## src/rtl/r2b_converter_i_pkg.sv

```systemverilog
// Purpose: shared definitions for the row-to-block converter.
//   - Default geometry and the derived slice/beat counts for that geometry.
//   - Counter width helper, element typedef and the drain state encoding.
package r2b_converter_i_pkg;

  localparam int unsigned DEF_WIDTH      = 16;
  localparam int unsigned DEF_FRAC_WIDTH = 8;
  localparam int unsigned DEF_BLOCK_SIZE = 2;
  localparam int unsigned DEF_CHUNK_SIZE = 4;
  localparam int unsigned DEF_ROW        = 8;
  localparam int unsigned DEF_COL        = 6;
  localparam int unsigned DEF_NUM_CORES  = 2;

  // Derived for the default geometry.
  localparam int unsigned SLICE_ROWS = DEF_BLOCK_SIZE * DEF_NUM_CORES;
  localparam int unsigned BEATS      = DEF_COL / DEF_BLOCK_SIZE;

  typedef logic [DEF_WIDTH-1:0] elem_t;

  typedef enum logic {
    StIdle,
    StDrain
  } drain_st_e;

  // Width of a counter that must hold 0..n-1; never narrower than one bit.
  function automatic int unsigned cnt_width(input int unsigned n);
    return (n <= 1) ? 1 : $clog2(n);
  endfunction

endpackage

```

## src/rtl/r2b_slice_buf.sv

```systemverilog
// Purpose: ping-pong slice buffer, two banks of SLICE_ROWS x COL elements.
// Ports:
//   clk          rising-edge clock
//   i_wr_en      write one full row this cycle
//   i_wr_bank    bank being filled
//   i_wr_row     row index inside the slice
//   i_wr_data    row data, element 0 at the MSB
//   i_rd_bank    bank being drained
//   i_rd_beat    column-block index to gather
//   o_rd_tiles   NUM_CORES tiles for that column-block, core 0 at the MSB
module r2b_slice_buf #(
  parameter int unsigned WIDTH      = 16,
  parameter int unsigned COL        = 6,
  parameter int unsigned BLOCK_SIZE = 2,
  parameter int unsigned NUM_CORES  = 2,
  parameter int unsigned SLICE_ROWS = BLOCK_SIZE * NUM_CORES,
  parameter int unsigned BEATS      = COL / BLOCK_SIZE,
  parameter int unsigned ROW_W      = 2,
  parameter int unsigned BEAT_W     = 2
) (
  input  logic                                          clk,
  input  logic                                          i_wr_en,
  input  logic                                          i_wr_bank,
  input  logic [ROW_W-1:0]                              i_wr_row,
  input  logic [WIDTH*COL-1:0]                          i_wr_data,
  input  logic                                          i_rd_bank,
  input  logic [BEAT_W-1:0]                             i_rd_beat,
  output logic [WIDTH*BLOCK_SIZE*BLOCK_SIZE*NUM_CORES-1:0] o_rd_tiles
);

  localparam int unsigned RowBits   = WIDTH * COL;
  localparam int unsigned TileElems = BLOCK_SIZE * BLOCK_SIZE;
  localparam int unsigned OutElems  = TileElems * NUM_CORES;

  logic [RowBits-1:0] r_bank0 [SLICE_ROWS];
  logic [RowBits-1:0] r_bank1 [SLICE_ROWS];
  logic [RowBits-1:0] w_rows  [SLICE_ROWS];

  // Data storage needs no reset: bank validity is tracked by the top-level counters.
  always_ff @(posedge clk) begin
    if (i_wr_en) begin
      if (i_wr_bank) begin
        r_bank1[i_wr_row] <= i_wr_data;
      end else begin
        r_bank0[i_wr_row] <= i_wr_data;
      end
    end
  end

  always_comb begin
    for (int i = 0; i < SLICE_ROWS; i++) begin
      w_rows[i] = i_rd_bank ? r_bank1[i] : r_bank0[i];
    end
  end

  // Core k takes slice rows k*B..k*B+B-1; every core shares column-block i_rd_beat.
  always_comb begin
    o_rd_tiles = '0;
    for (int c = 0; c < BEATS; c++) begin
      if (int'(i_rd_beat) == c) begin
        for (int k = 0; k < NUM_CORES; k++) begin
          for (int r = 0; r < BLOCK_SIZE; r++) begin
            for (int q = 0; q < BLOCK_SIZE; q++) begin
              o_rd_tiles[WIDTH*(OutElems-(k*TileElems+r*BLOCK_SIZE+q))-1 -: WIDTH] =
                  w_rows[k*BLOCK_SIZE+r][WIDTH*(COL-(c*BLOCK_SIZE+q))-1 -: WIDTH];
            end
          end
        end
      end
    end
  end

endmodule

```

## src/rtl/r2b_converter_i.sv

```systemverilog
// Purpose: row-to-block converter. Captures one matrix row per beat into a
//   ping-pong slice buffer and, once a slice is complete, emits one beat per
//   column-block holding NUM_CORES BLOCK_SIZE x BLOCK_SIZE tiles.
// Ports:
//   clk             rising-edge clock
//   rst_n           synchronous active-low reset
//   en              global enable; low freezes all state
//   in_valid        in_n2r_buffer carries a row
//   in_n2r_buffer   one row, element 0 at the MSB
//   out_valid       out_n2r_buffer holds a new beat
//   slice_done      pulses with the last beat of a slice
//   out_n2r_buffer  NUM_CORES tiles, core 0 at the MSB
module r2b_converter_i
  import r2b_converter_i_pkg::*;
#(
  parameter int unsigned WIDTH      = DEF_WIDTH,
  parameter int unsigned FRAC_WIDTH = DEF_FRAC_WIDTH,
  parameter int unsigned BLOCK_SIZE = DEF_BLOCK_SIZE,
  parameter int unsigned CHUNK_SIZE = DEF_CHUNK_SIZE,
  parameter int unsigned ROW        = DEF_ROW,
  parameter int unsigned COL        = DEF_COL,
  parameter int unsigned NUM_CORES  = DEF_NUM_CORES
) (
  input  logic                                clk,
  input  logic                                rst_n,
  input  logic                                en,
  input  logic                                in_valid,
  input  logic [WIDTH*COL-1:0]                in_n2r_buffer,
  output logic                                out_valid,
  output logic                                slice_done,
  output logic [WIDTH*CHUNK_SIZE*NUM_CORES-1:0] out_n2r_buffer
);

  localparam int unsigned SliceRows = BLOCK_SIZE * NUM_CORES;
  localparam int unsigned Beats     = COL / BLOCK_SIZE;
  localparam int unsigned Slices    = ROW / SliceRows;
  localparam int unsigned RowW      = cnt_width(SliceRows);
  localparam int unsigned BeatW     = cnt_width(Beats);
  localparam int unsigned SliceW    = cnt_width(Slices);
  localparam int unsigned OutW      = WIDTH * CHUNK_SIZE * NUM_CORES;

  if (CHUNK_SIZE != BLOCK_SIZE * BLOCK_SIZE) begin : g_bad_chunk
    $error("CHUNK_SIZE must equal BLOCK_SIZE*BLOCK_SIZE");
  end
  if ((ROW % SliceRows) != 0 || (COL % BLOCK_SIZE) != 0) begin : g_bad_geom
    $error("ROW/COL not divisible by the slice/tile geometry");
  end
  if (Beats > SliceRows) begin : g_bad_beats
    $error("drain would not finish before the next slice is filled");
  end
  if (FRAC_WIDTH > WIDTH) begin : g_bad_frac
    $error("FRAC_WIDTH exceeds WIDTH");
  end

  logic [RowW-1:0]   r_row_cnt;
  logic [BeatW-1:0]  r_beat_cnt;
  logic [SliceW-1:0] r_slice_cnt;
  logic              r_fill_bank;
  drain_st_e         r_state;
  logic [OutW-1:0]   r_out;
  logic              r_out_valid;
  logic              r_slice_done;

  logic            w_capture;
  logic            w_last_row;
  logic            w_last_beat;
  logic            w_last_slice;
  logic [OutW-1:0] w_tiles;

  assign w_capture    = en & in_valid;
  assign w_last_row   = (r_row_cnt == RowW'(SliceRows - 1));
  assign w_last_beat  = (r_beat_cnt == BeatW'(Beats - 1));
  assign w_last_slice = (r_slice_cnt == SliceW'(Slices - 1));

  // The drained bank is always the one not being filled.
  r2b_slice_buf #(
    .WIDTH      (WIDTH),
    .COL        (COL),
    .BLOCK_SIZE (BLOCK_SIZE),
    .NUM_CORES  (NUM_CORES),
    .SLICE_ROWS (SliceRows),
    .BEATS      (Beats),
    .ROW_W      (RowW),
    .BEAT_W     (BeatW)
  ) u_slice_buf (
    .clk        (clk),
    .i_wr_en    (w_capture),
    .i_wr_bank  (r_fill_bank),
    .i_wr_row   (r_row_cnt),
    .i_wr_data  (in_n2r_buffer),
    .i_rd_bank  (~r_fill_bank),
    .i_rd_beat  (r_beat_cnt),
    .o_rd_tiles (w_tiles)
  );

  always_ff @(posedge clk) begin
    if (!rst_n) begin
      r_row_cnt    <= '0;
      r_beat_cnt   <= '0;
      r_slice_cnt  <= '0;
      r_fill_bank  <= 1'b0;
      r_state      <= StIdle;
      r_out        <= '0;
      r_out_valid  <= 1'b0;
      r_slice_done <= 1'b0;
    end else if (en) begin
      if (r_state == StDrain) begin
        r_out        <= w_tiles;
        r_out_valid  <= 1'b1;
        r_slice_done <= w_last_beat;
        r_beat_cnt   <= w_last_beat ? '0 : r_beat_cnt + BeatW'(1);
        if (w_last_beat) begin
          r_state <= StIdle;
        end
      end else begin
        r_out_valid  <= 1'b0;
        r_slice_done <= 1'b0;
      end

      if (in_valid) begin
        if (w_last_row) begin
          r_row_cnt   <= '0;
          r_fill_bank <= ~r_fill_bank;
          r_slice_cnt <= w_last_slice ? '0 : r_slice_cnt + SliceW'(1);
          // A completed slice starts its drain even if the previous one ends this edge.
          r_state     <= StDrain;
          r_beat_cnt  <= '0;
        end else begin
          r_row_cnt <= r_row_cnt + RowW'(1);
        end
      end
    end
  end

  assign out_n2r_buffer = r_out;
  assign out_valid      = r_out_valid;
  assign slice_done     = r_slice_done;

endmodule

```

## config.mk

```make
export PLATFORM = ihp-sg13g2
export DESIGN_NAME = r2b_converter_i
export DESIGN_NICKNAME = d
export VERILOG_FILES = /design/src/rtl/r2b_converter_i_pkg.sv /design/src/rtl/r2b_slice_buf.sv /design/src/rtl/r2b_converter_i.sv
export SDC_FILE = /design/constraint.sdc
export NUM_CORES = 1
export LEC_CHECK = 0
export BUFFER_PORTS_ARGS = -buffer_cell sg13g2_buf_2
export CAP_MARGIN = 20
export CORE_MARGIN = 17
export CORE_UTILIZATION = 60
export DETAILED_ROUTE_END_ITERATION = 7
export PLACE_DENSITY = 0.8
export SYNTH_ARGS = -nofsm -noshare
export SYNTH_HDL_FRONTEND = slang
export SYNTH_HIERARCHICAL = 1
export SYNTH_SLANG_ARGS = --single-unit
export TNS_END_PERCENT = 10
```

## constraint.sdc

```tcl
create_clock -name clk -period 1.3 [get_ports clk]
set_input_delay 0.26 -clock clk [delete_from_list [all_inputs] [get_ports clk]]
set_output_delay 0.26 -clock clk [all_outputs]
set_load 0.05 [all_outputs]
```

* Word level (Yosys, flattened, before mapping)
Memories as Yosys holds them, arrays and structs flattened.
Cells that the tools add are included.
** Word-level totals
- Bits in latches :: 0
- Memories :: 2
- Word-level logic and storage cells :: 45
- Input port bits :: 100
- Register bits after elaboration :: 136
- Bits in writable memories :: 768
- Memory bits (read-only) :: 0
** Memories
- u_slice_buf.r_bank0 :: words 4, bits a word 96, read ports 4, clocked after memory_dff 0, write ports 1, line r2b_slice_buf.sv:35 : logic [RowBits-1:0] r_bank0 [SLICE_ROWS];
- u_slice_buf.r_bank1 :: words 4, bits a word 96, read ports 4, clocked after memory_dff 0, write ports 1, line r2b_slice_buf.sv:36 : logic [RowBits-1:0] r_bank1 [SLICE_ROWS];
** Cells by class
- $lt $le $gt $ge :: 0
- Reduce and logical (&&, ||, !) cells :: 4
- Divide/modulo/power cells :: 0
- Mux-type cells :: 24
- Multipliers :: 0
- Bitwise logic cells :: 2
- $add $sub $neg :: 2
- Equal/unequal tests :: 4
- Shifts and indexed selects :: 0
** Operators with widths (count)
- $mux W128 :: 3
- $mux W96 :: 4
- $mux W1 :: 12
- $mux W2 :: 5
- $eq A2 B2 Y1 const B :: 4
- $add A2 B1 Y2 const B :: 2
- $reduce_and A2 Y1 :: 2
- $reduce_and A3 Y1 :: 1
- $logic_not A2 Y1 :: 1
- $and A1 B1 Y1 :: 1
- $not A1 Y1 :: 1

* Depth between registers and ports, before layout
Gate-level depths: netlist of the first run.
- Word-level depth :: 5
- Gate-level depth with buffers :: 8
- Mapped depth without buffers :: 5

* Modules after synthesis
Netlist of the first run, hierarchy kept.
** By module, submodules not included
- r2b_slice_buf :: instances 1, seq. area each 37623.4 sq um, area each 64711.2 sq um, cells an instance 2492
- r2b_converter_i :: instances 1, seq. area each 6662.5 sq um, area each 10922.7 sq um, cells an instance 608

* Least setup slack after synthesis of the first run
Ideal clock, no wire load.
- Path kind :: input to register
- From :: in en
- To :: mem u_slice_buf/r_bank1[1][55] (netlist bit)
- Data required time :: 1.178 ns
- Cell stages on the path :: 8
- Path slack :: 0.129 ns
- Path buffers :: 4
- Arrival :: 1.049 ns
- Cells stage by stage :: buf_8 and2_1 nand2_1 nor2_1 buf_8 buf_16 buf_8 mux2_1
** Between the ends
- Cells in the longest elaborated chain, start to end :: 3
** RTL lines
- from (decl) :: line r2b_converter_i.sv:26 : input logic en,
- $and A1 B1 Y1 :: line r2b_converter_i.sv:70 : assign w_capture = en & in_valid;
- named net w_capture :: line r2b_converter_i.sv:64 : logic w_capture;
- $mux W1 :: line r2b_slice_buf.sv:41 : if (i_wr_en) begin
- $mux W1 (implied by the code) :: line r2b_slice_buf.sv:43 : r_bank1[i_wr_row] <= i_wr_data;
- to (decl) :: line r2b_slice_buf.sv:36
The timed path passes the listed nets, and every way through them passes these cells.

* Worst setup path after layout of the first run
- From :: reg r_beat_cnt[1]
- To :: reg r_out[101], in the netlist out_n2r_buffer[101]
** Between the ends
- Cells in the longest elaborated chain, start to end :: 4
- Elaborated cells between the ends (all ways) :: 6
- Classes of those cells :: eq/ne: 2; mux: 3; reduce/logical: 1
** RTL lines
- from (decl) :: line r2b_converter_i.sv:56 : logic [BeatW-1:0] r_beat_cnt;
- from (signal assigned) :: line r2b_converter_i.sv:111 : r_beat_cnt <= w_last_beat ? '0 : r_beat_cnt + BeatW'(1);
- $logic_not A2 Y1 :: line r2b_slice_buf.sv:60 : if (int'(i_rd_beat) == c) begin
- $mux W128 (2 in series) :: line r2b_slice_buf.sv:60
- $mux W128 * :: line r2b_slice_buf.sv:60
- named net w_tiles[101] :: line r2b_converter_i.sv:68 : logic [OutW-1:0] w_tiles;
- to (signal assigned) :: line r2b_converter_i.sv:108 : r_out <= w_tiles;
- to (decl) :: line r2b_converter_i.sv:60 : logic [OutW-1:0] r_out;
Mark *: on every way through the listed nets, which the timed path passes. The rest lies on a longest branch.
A chain may end at the register's enable or synchronous reset.

==> run_results.csv, run 1 <==
group,metric,value,unit
grt,grt_first_pass_wirelength,220000,microns
floorplanning,tapCellCount,0,
floorplanning,num_rows,93,
cts,tritoncts,"built",
sta,drv_fanout,1,
critical_path,required,1.56,ns
synth,ys_types,28,
place,place_hpwl,105000,microns
critical_path,r2r_cells,8,
critical_path,crit_path_start_kind,"register",
floorplanning,die_w,389,microns
critical_path,crit_type,"reg -> reg",
cts,path_clk_slew,0.02,ns
sta,finalCriticalPeriod,1.36,ns
floorplanning,die-area,151000,sq um
sta,hold_viol_final,0,
cts,clock-root-buffer,"buf_16",
sta,final_max_slew_viol_count,0,
critical_path,r2r_end,"out_n2r_buffer[101]",
floorplanning,chipHeight,389,microns
finish,final_layout_size_suffix_gt1_share,17.9,%
synth,synth_compound_area_share,7.42,%
sta,fin_ws,-0.0564,ns
synth,syn_area_per_cell,24.4,sq um
place,place_area,87300,sq um
synth,ys_warn_count,4,
grt,grt-ovfl-total,0,
sta,final.setup_skew,0.00777,ns
critical_path,worst_r2r_startpoint,"r_beat_cnt[1]",
sta,setup-violations-final,7,
finish,multi_input_area,27000,sq um
floorplanning,start_util,60.7,%
finish,regArea,44300,sq um
synth,synth.mux.area_fraction,24.6,%
finish,area_growth,27.4,%
sta,tns,-0.168,ns
sta,tightest_slew,0.258,ns
sta,fmax,0.737,GHz
routing,viasPerCell,5.96,
sta,rsz0062_at_grt,"yes",
cts,clockBufferDepth,4,
worst_hold_path,whs_endpoint,"u_slice_buf/r_bank1[0][56]",
routing,route.metal3.wl,63300,microns
worst_hold_path,hold_path_depth,2,
status,violations,"max-fanout violations, negative setup slack",
finish,nets,4673,
place,port_buffers,229,
floorplanning,io_pins,230,
routing,route.metal4.wl,3430,microns
cts,cts.sinks,904,
critical_path,end_kind,"register",
synth,syn-cell-area,75600,sq um
finish,nFillCells,4429,
power_and_ir_drop,peakVddDrop,15800,uV
routing,wire_per_inst,31.9,microns
routing,remaining_drc_errors,0,
floorplanning,core,125000,sq um
sta,hold_slack,0.123,ns
finish,antenna_cells,0,
sta,timing.final.crit_share,104,%
critical_path,cp.arrival,1.62,ns
synth,synth-simple-area-share,3.14,%
sta,slew_headroom,89.7,%
routing,vias,27326,
routing,drt-initial-drc-count,1412,
worst_hold_path,min_from,"in_n2r_buffer[56]",
routing,routed_wl,146000,microns
synth,syn_inst,3100,
synth,synth_comb_area_leader,"multiplexers",
cts,numCtsBuffers,162,
flow_run,maxCapViolations,0,
grt,grtUsageTotal,12.2,%
finish,stdcell_area,96400,sq um
place,dp_slack,-0.458,ns
cts,htree_levels,5,
critical_path,path_max_fanout,8,
routing,metal2_length,79700,microns
synth,ys_seq_area_share,58.6,%
critical_path,rrSetupSlack,-0.06,ns
worst_hold_path,hold_class,"in -> reg",
synth,ys_seq_elements,904,
power_and_ir_drop,power.density,774,nW/um^2
grt,grt_max_degree,17,
cts,insertion_delay,0.40,ns
status,outcome,"finished, violations left",
grt,grt_pass1_vias,29361,
routing,antenna_left,0,
power_and_ir_drop,leakage,2660,nW
grt,grt_antenna_before_repair,0,
routing,first_pass_iters,5,
place,gp_congestion,0.533,
synth,synth_xor_xnor_area_share,0.0576,%
## cell families after synthesis
| group | count (synthesis) |
|---|---|
| muxes | 1025 |
| xor gates and xnor gates | 3 |
| AOI/OAI and AO/OA | 517 |
| buffers and inverters | 362 |
| and+or+nand+nor | 287 |
| DFF | 904 |
| other | 2 |
## synth_stat cells
cell type  number  area (sq um)
dfrbpq_1      904         44300
buf_4          75          1090
nand2b_1        5          45.4
or2_1           1          9.07
nor2_1          5          36.3
nand2_2         1          10.9
buf_8          68          1600
a221oi_1      128          1860
nand4_1         1          10.9
mux2_1       1025         18600
nand2_1       133           965
xor2_1          1          14.5
a22oi_1       128          1390
nand3_1       130          1180
nand2b_2        1          14.5
inv_2           2          14.5
nor2b_1         3          27.2
inv_1           2          10.9
buf_2          67           608
a21oi_1       259          2350
and2_1          2          18.1
buf_1         140          1020
xnor2_1         2          29.0
buf_16          8           363
tiehi           2          14.5
o21ai_1         2          18.1
nor2_2          4          43.5
or3_1           1          12.7
## power by group
part | switching, mW | total [mW] | internal, mW
combinational | 1.45 | 3.48 | 2.03
clock | 8.95 | 28.7 | 19.8
sequential | 1.04 | 42.4 | 41.4
## worst max-delay path: stages (launching register included)
cell	delay, ns
dfrbpq_2	0.23
buf_16	0.11
buf_16	0.09
buf_1	0.07
mux2_1	0.15
a221oi_1	0.12
a21oi_2	0.10
nand3_1	0.20
a21oi_1	0.13
## how the worst max path moves through the flow
stage               slack [ns]  cells after the start          start                    endpoint
detailed placement       -0.46                      9  r_beat_cnt[1]          out_n2r_buffer[37]
floorplan                 0.13                      8             en  u_slice_buf/r_bank1[1][55]
global placement         -0.13                      8       in_valid  u_slice_buf/r_bank1[2][94]
finish                   -0.06                      8  r_beat_cnt[1]         out_n2r_buffer[101]
global route             -0.14                      8  r_beat_cnt[1]         out_n2r_buffer[101]
CTS                      -0.03                      8  r_beat_cnt[1]         out_n2r_buffer[101]
## what timing repair did
action / 4_1_cts / 5_1_grt
setup endpoints to repair: 83 / 129
pin swaps: 8 / 62
setup buffers: 3 / 11
endpoints found under the hold margin: 1 / 0
resized for setup: 25 / 112
hold buffers: 1 / 0
## cell usage in the layout (no fill, tap or decap), types with 2 or more instances in the layout
cell	count
nand2_1	133
buf_2	316
a22oi_1	128
buf_8	152
tiehi	904
a21oi_1	192
inv_2	2
and2_1	2
mux2_1	1025
o21ai_1	2
buf_4	58
buf_16	215
a21oi_2	67
nor2b_1	2
a221oi_1	128
nand2b_1	5
dfrbpq_2	2
nand3_1	130
dfrbpq_1	902
nor2_2	5
nor2_1	4
buf_1	200
xnor2_1	2
## state kept, by name, summed over array words and instances (netlist names)
signal / count
r_beat_cnt: 2
r_row_cnt: 2
out_valid: 1
out_n2r_buffer: 128
r_fill_bank: 1
slice_done: 1
r_state: 1
u_slice_buf/r_bank0: 384
u_slice_buf/r_bank1: 384
## layer usage
metal	global-route usage [%]	vias to the layer above	share of wire (%)
Metal1	-	14123	-
Metal2	30.4	12682	54
Metal3	19.3	517	43
Metal4	0.127	4	2.3
Metal5	0	-	0.0075
## final cells by class
type / instances / area share (%)
timing repair buffer: 765 / 10.9
tie: 904 / 6.81
clock buffer: 177 / 8.33
inverter: 4 / 0.0320
sequential: 904 / 45.9
multi-input combinational: 1832 / 28.0
## through the flow
| step | util [%] | instances | power, mW |
|---|---|---|---|
| global route | 77.3 | 4586 | 76.2 |
| finish | 77.3 | 4586 | 74.6 |
| global placement | 70.0 | 4390 | 45.7 |
| detailed placement | 70.0 | 4396 | 45.9 |
| CTS | 76.6 | 4576 | 74.6 |
| floorplan | - | 4002 | 44.9 |
Note: power is estimated with default switching activity, not from simulation.
==> run 2: changes to the inputs <==
CELL_PAD_IN_SITES_DETAIL_PLACEMENT = 1   (was unset)
CELL_PAD_IN_SITES_GLOBAL_PLACEMENT = 2   (was unset)
CORE_UTILIZATION = 46   (was 60)
HOLD_SLACK_MARGIN = 0.15   (was unset)
PLACE_DENSITY = 0.81   (was 0.8)
==> run 2 against run 1 <==
  * Design area increased by 2.2%
  * Clock power about the same
  * Count of clock-buffer cells in the layout unchanged
  * Maximum frequency increased by 4.0%
  * The run still ends with max-fanout violations, negative setup slack unresolved
  * Die area increased by 28%
  * Worst setup slack improved by 0.052 ns
  * Routed wire length increased by 3.2%
==> run_results.csv, run 2 (synthesis gave the netlist of run 1 again) <==
group,metric,value,unit
status,outcome,"finished, violations left",
status,violations,"max-fanout violations, negative setup slack",
routing,route.metal3.wl,67000,microns
finish,nets,4783,
routing,wire_per_inst,32.2,microns
grt,grt_antenna_before_repair,0,
critical_path,worstPathCellList,"buf_8 -> buf_4 -> buf_4 -> mux2_1 -> a221oi_1 -> a21oi_2 -> nand3_1 -> a21oi_1",
critical_path,crit_top_cell,"buf_4",
critical_path,critical_path.max_stage_delay,0.22,ns
finish,fin_cells,4696,
critical_path,cp_slowest_cell,"a221oi_1",
critical_path,cp.arrival,1.59,ns
place,place_hpwl,112000,microns
grt,grtUsageTotal,9.95,%
finish,area_growth,30.2,%
floorplanning,die_w,440,microns
floorplanning,die-area,193000,sq um
cts,clockBufferDepth,4,
sta,fin_ws,-0.00468,ns
cts,insertion_delay,0.41,ns
power_and_ir_drop,power.density,760,nW/um^2
finish,antenna_cells,0,
sta,tightest_slew,0.284,ns
routing,viasPerCell,5.74,
routing,route.metal4.wl,828,microns
routing,first_pass_iters,4,
sta,slew_headroom,88.7,%
power_and_ir_drop,peakVddDrop,12600,uV
floorplanning,io_pins,230,
finish,mostFrequentLayoutCell,"mux2_1",
routing,remaining_drc_errors,0,
grt,grt-ovfl-total,0,
routing,vias,26960,
grt,grt_first_pass_wirelength,229000,microns
sta,fmax,0.766,GHz
grt,grt_max_degree,17,
critical_path,end_kind,"register",
cts,clock-root-buffer,"buf_16",
floorplanning,core,162000,sq um
floorplanning,tapCellCount,0,
finish,multi_input_area,27000,sq um
power_and_ir_drop,leakage,4440,nW
critical_path,rrSetupSlack,-0.005,ns
finish,nFillCells,9052,
place,dpl.cell_count,4419,
routing,metal2_length,83400,microns
critical_path,crit_type,"reg -> reg",
floorplanning,start_util,46.6,%
sta,final_max_slew_viol_count,0,
floorplanning,chipHeight,440,microns
routing,routed_wl,151000,microns
cts,cts.sinks,904,
sta,drv_fanout,1,
sta,finalCriticalPeriod,1.30,ns
critical_path,path_max_fanout,8,
routing,antenna_left,0,
place,place_area,87900,sq um
finish,stdcell_area,98500,sq um
cts,tritoncts,"built",
place,port_buffers,229,
grt,grt_pass1_vias,30691,
finish,regArea,44300,sq um
cts,numCtsBuffers,162,
routing,drt-initial-drc-count,1098,
sta,setup-violations-final,2,
sta,final.setup_skew,0.0101,ns
finish,final_layout_size_suffix_gt1_share,18.4,%
sta,tns,-0.00815,ns
cts,htree_levels,5,
finish,final_cell_mix,"mux2_1 (1025), tiehi (904), dfrbpq_1 (902)",
cts,path_clk_slew,0.03,ns
floorplanning,num_rows,106,
sta,timing.final.crit_share,100,%
worst_hold_path,hold_class,"in -> reg",
flow_run,maxCapViolations,0,
sta,hold_viol_final,0,
critical_path,crit_path_start_kind,"register",
sta,rsz0062_at_grt,"yes",
critical_path,required,1.58,ns
place,gp_congestion,0.508,
run 2: cell count changes in the layout (fill, tap and decap cells not counted), sizes merged:
cell | before | now
dlygate4sd3 | 1 | 97
buf | 941 | 955
run 2: report_power, final:
group / switching [mW] / internal [mW] / total, mW
clock network: 9.09 / 19.8 / 28.9
registers: 0.960 / 41.4 / 42.3
logic: 1.43 / 2.25 / 3.67
run 2: cell type report:
cell class                      count  area share (%)
Multi-Input combinational cell   1832            27.4
Timing Repair Buffer              875            12.8
Clock buffer                      177            8.15
Sequential cell                   904            45.0
Tie cell                          904            6.66
Inverter                            4          0.0258
run 2: through the flow:
stage | utilization (%) | worst slack (ns) | power [mW] | hold slack (ns)
after floorplan | - | 0.129 | 44.9 | 0.299
after global placement | 54.1 | -0.172 | 45.9 | 0.284
after detailed placement | 54.2 | -0.592 | 46.0 | 0.289
after CTS | 60.2 | -0.0539 | 75.1 | 0.155
after global routing | 60.7 | -0.127 | 76.8 | 0.161
final | 60.7 | -0.00468 | 74.9 | 0.215
run 2: critical path: cells and delay by family, from the launching register on:
| family | cells | cell delay, ns |
|---|---|---|
| buffers and inverters | 3 | 0.39 |
| multiplexers | 1 | 0.18 |
| AND/OR/NAND/NOR | 1 | 0.05 |
| AO/OA/AOI/OAI | 3 | 0.36 |
| flip-flops | 1 | 0.21 |
run 2: repair_timing:
action	in CTS	in global routing
hold endpoints to repair	769	0
pin swaps	12	87
setup buffers	1	3
setup endpoints to repair	96	121
hold buffers	97	0
gates resized for setup	32	111
run 2: path summary, 6_finish.rpt:
check	start	endpoint	depth (start not counted)
worst max register to register	r_beat_cnt[1]	out_n2r_buffer[71]	8
worst max-delay path	r_beat_cnt[1]	out_n2r_buffer[71]	8
worst min-delay path	rst_n	slice_done	3
worst min register to register	out_n2r_buffer[13]	out_n2r_buffer[13]	2
run 2: layer usage:
layer   GRT usage [%]  up-vias  part of all wire, %
Metal1              -    14338                    -
Metal2           24.2    12471                   55
Metal3           16.3      151                   44
Metal4         0.0129        0                 0.55
Metal5              0        -                    0
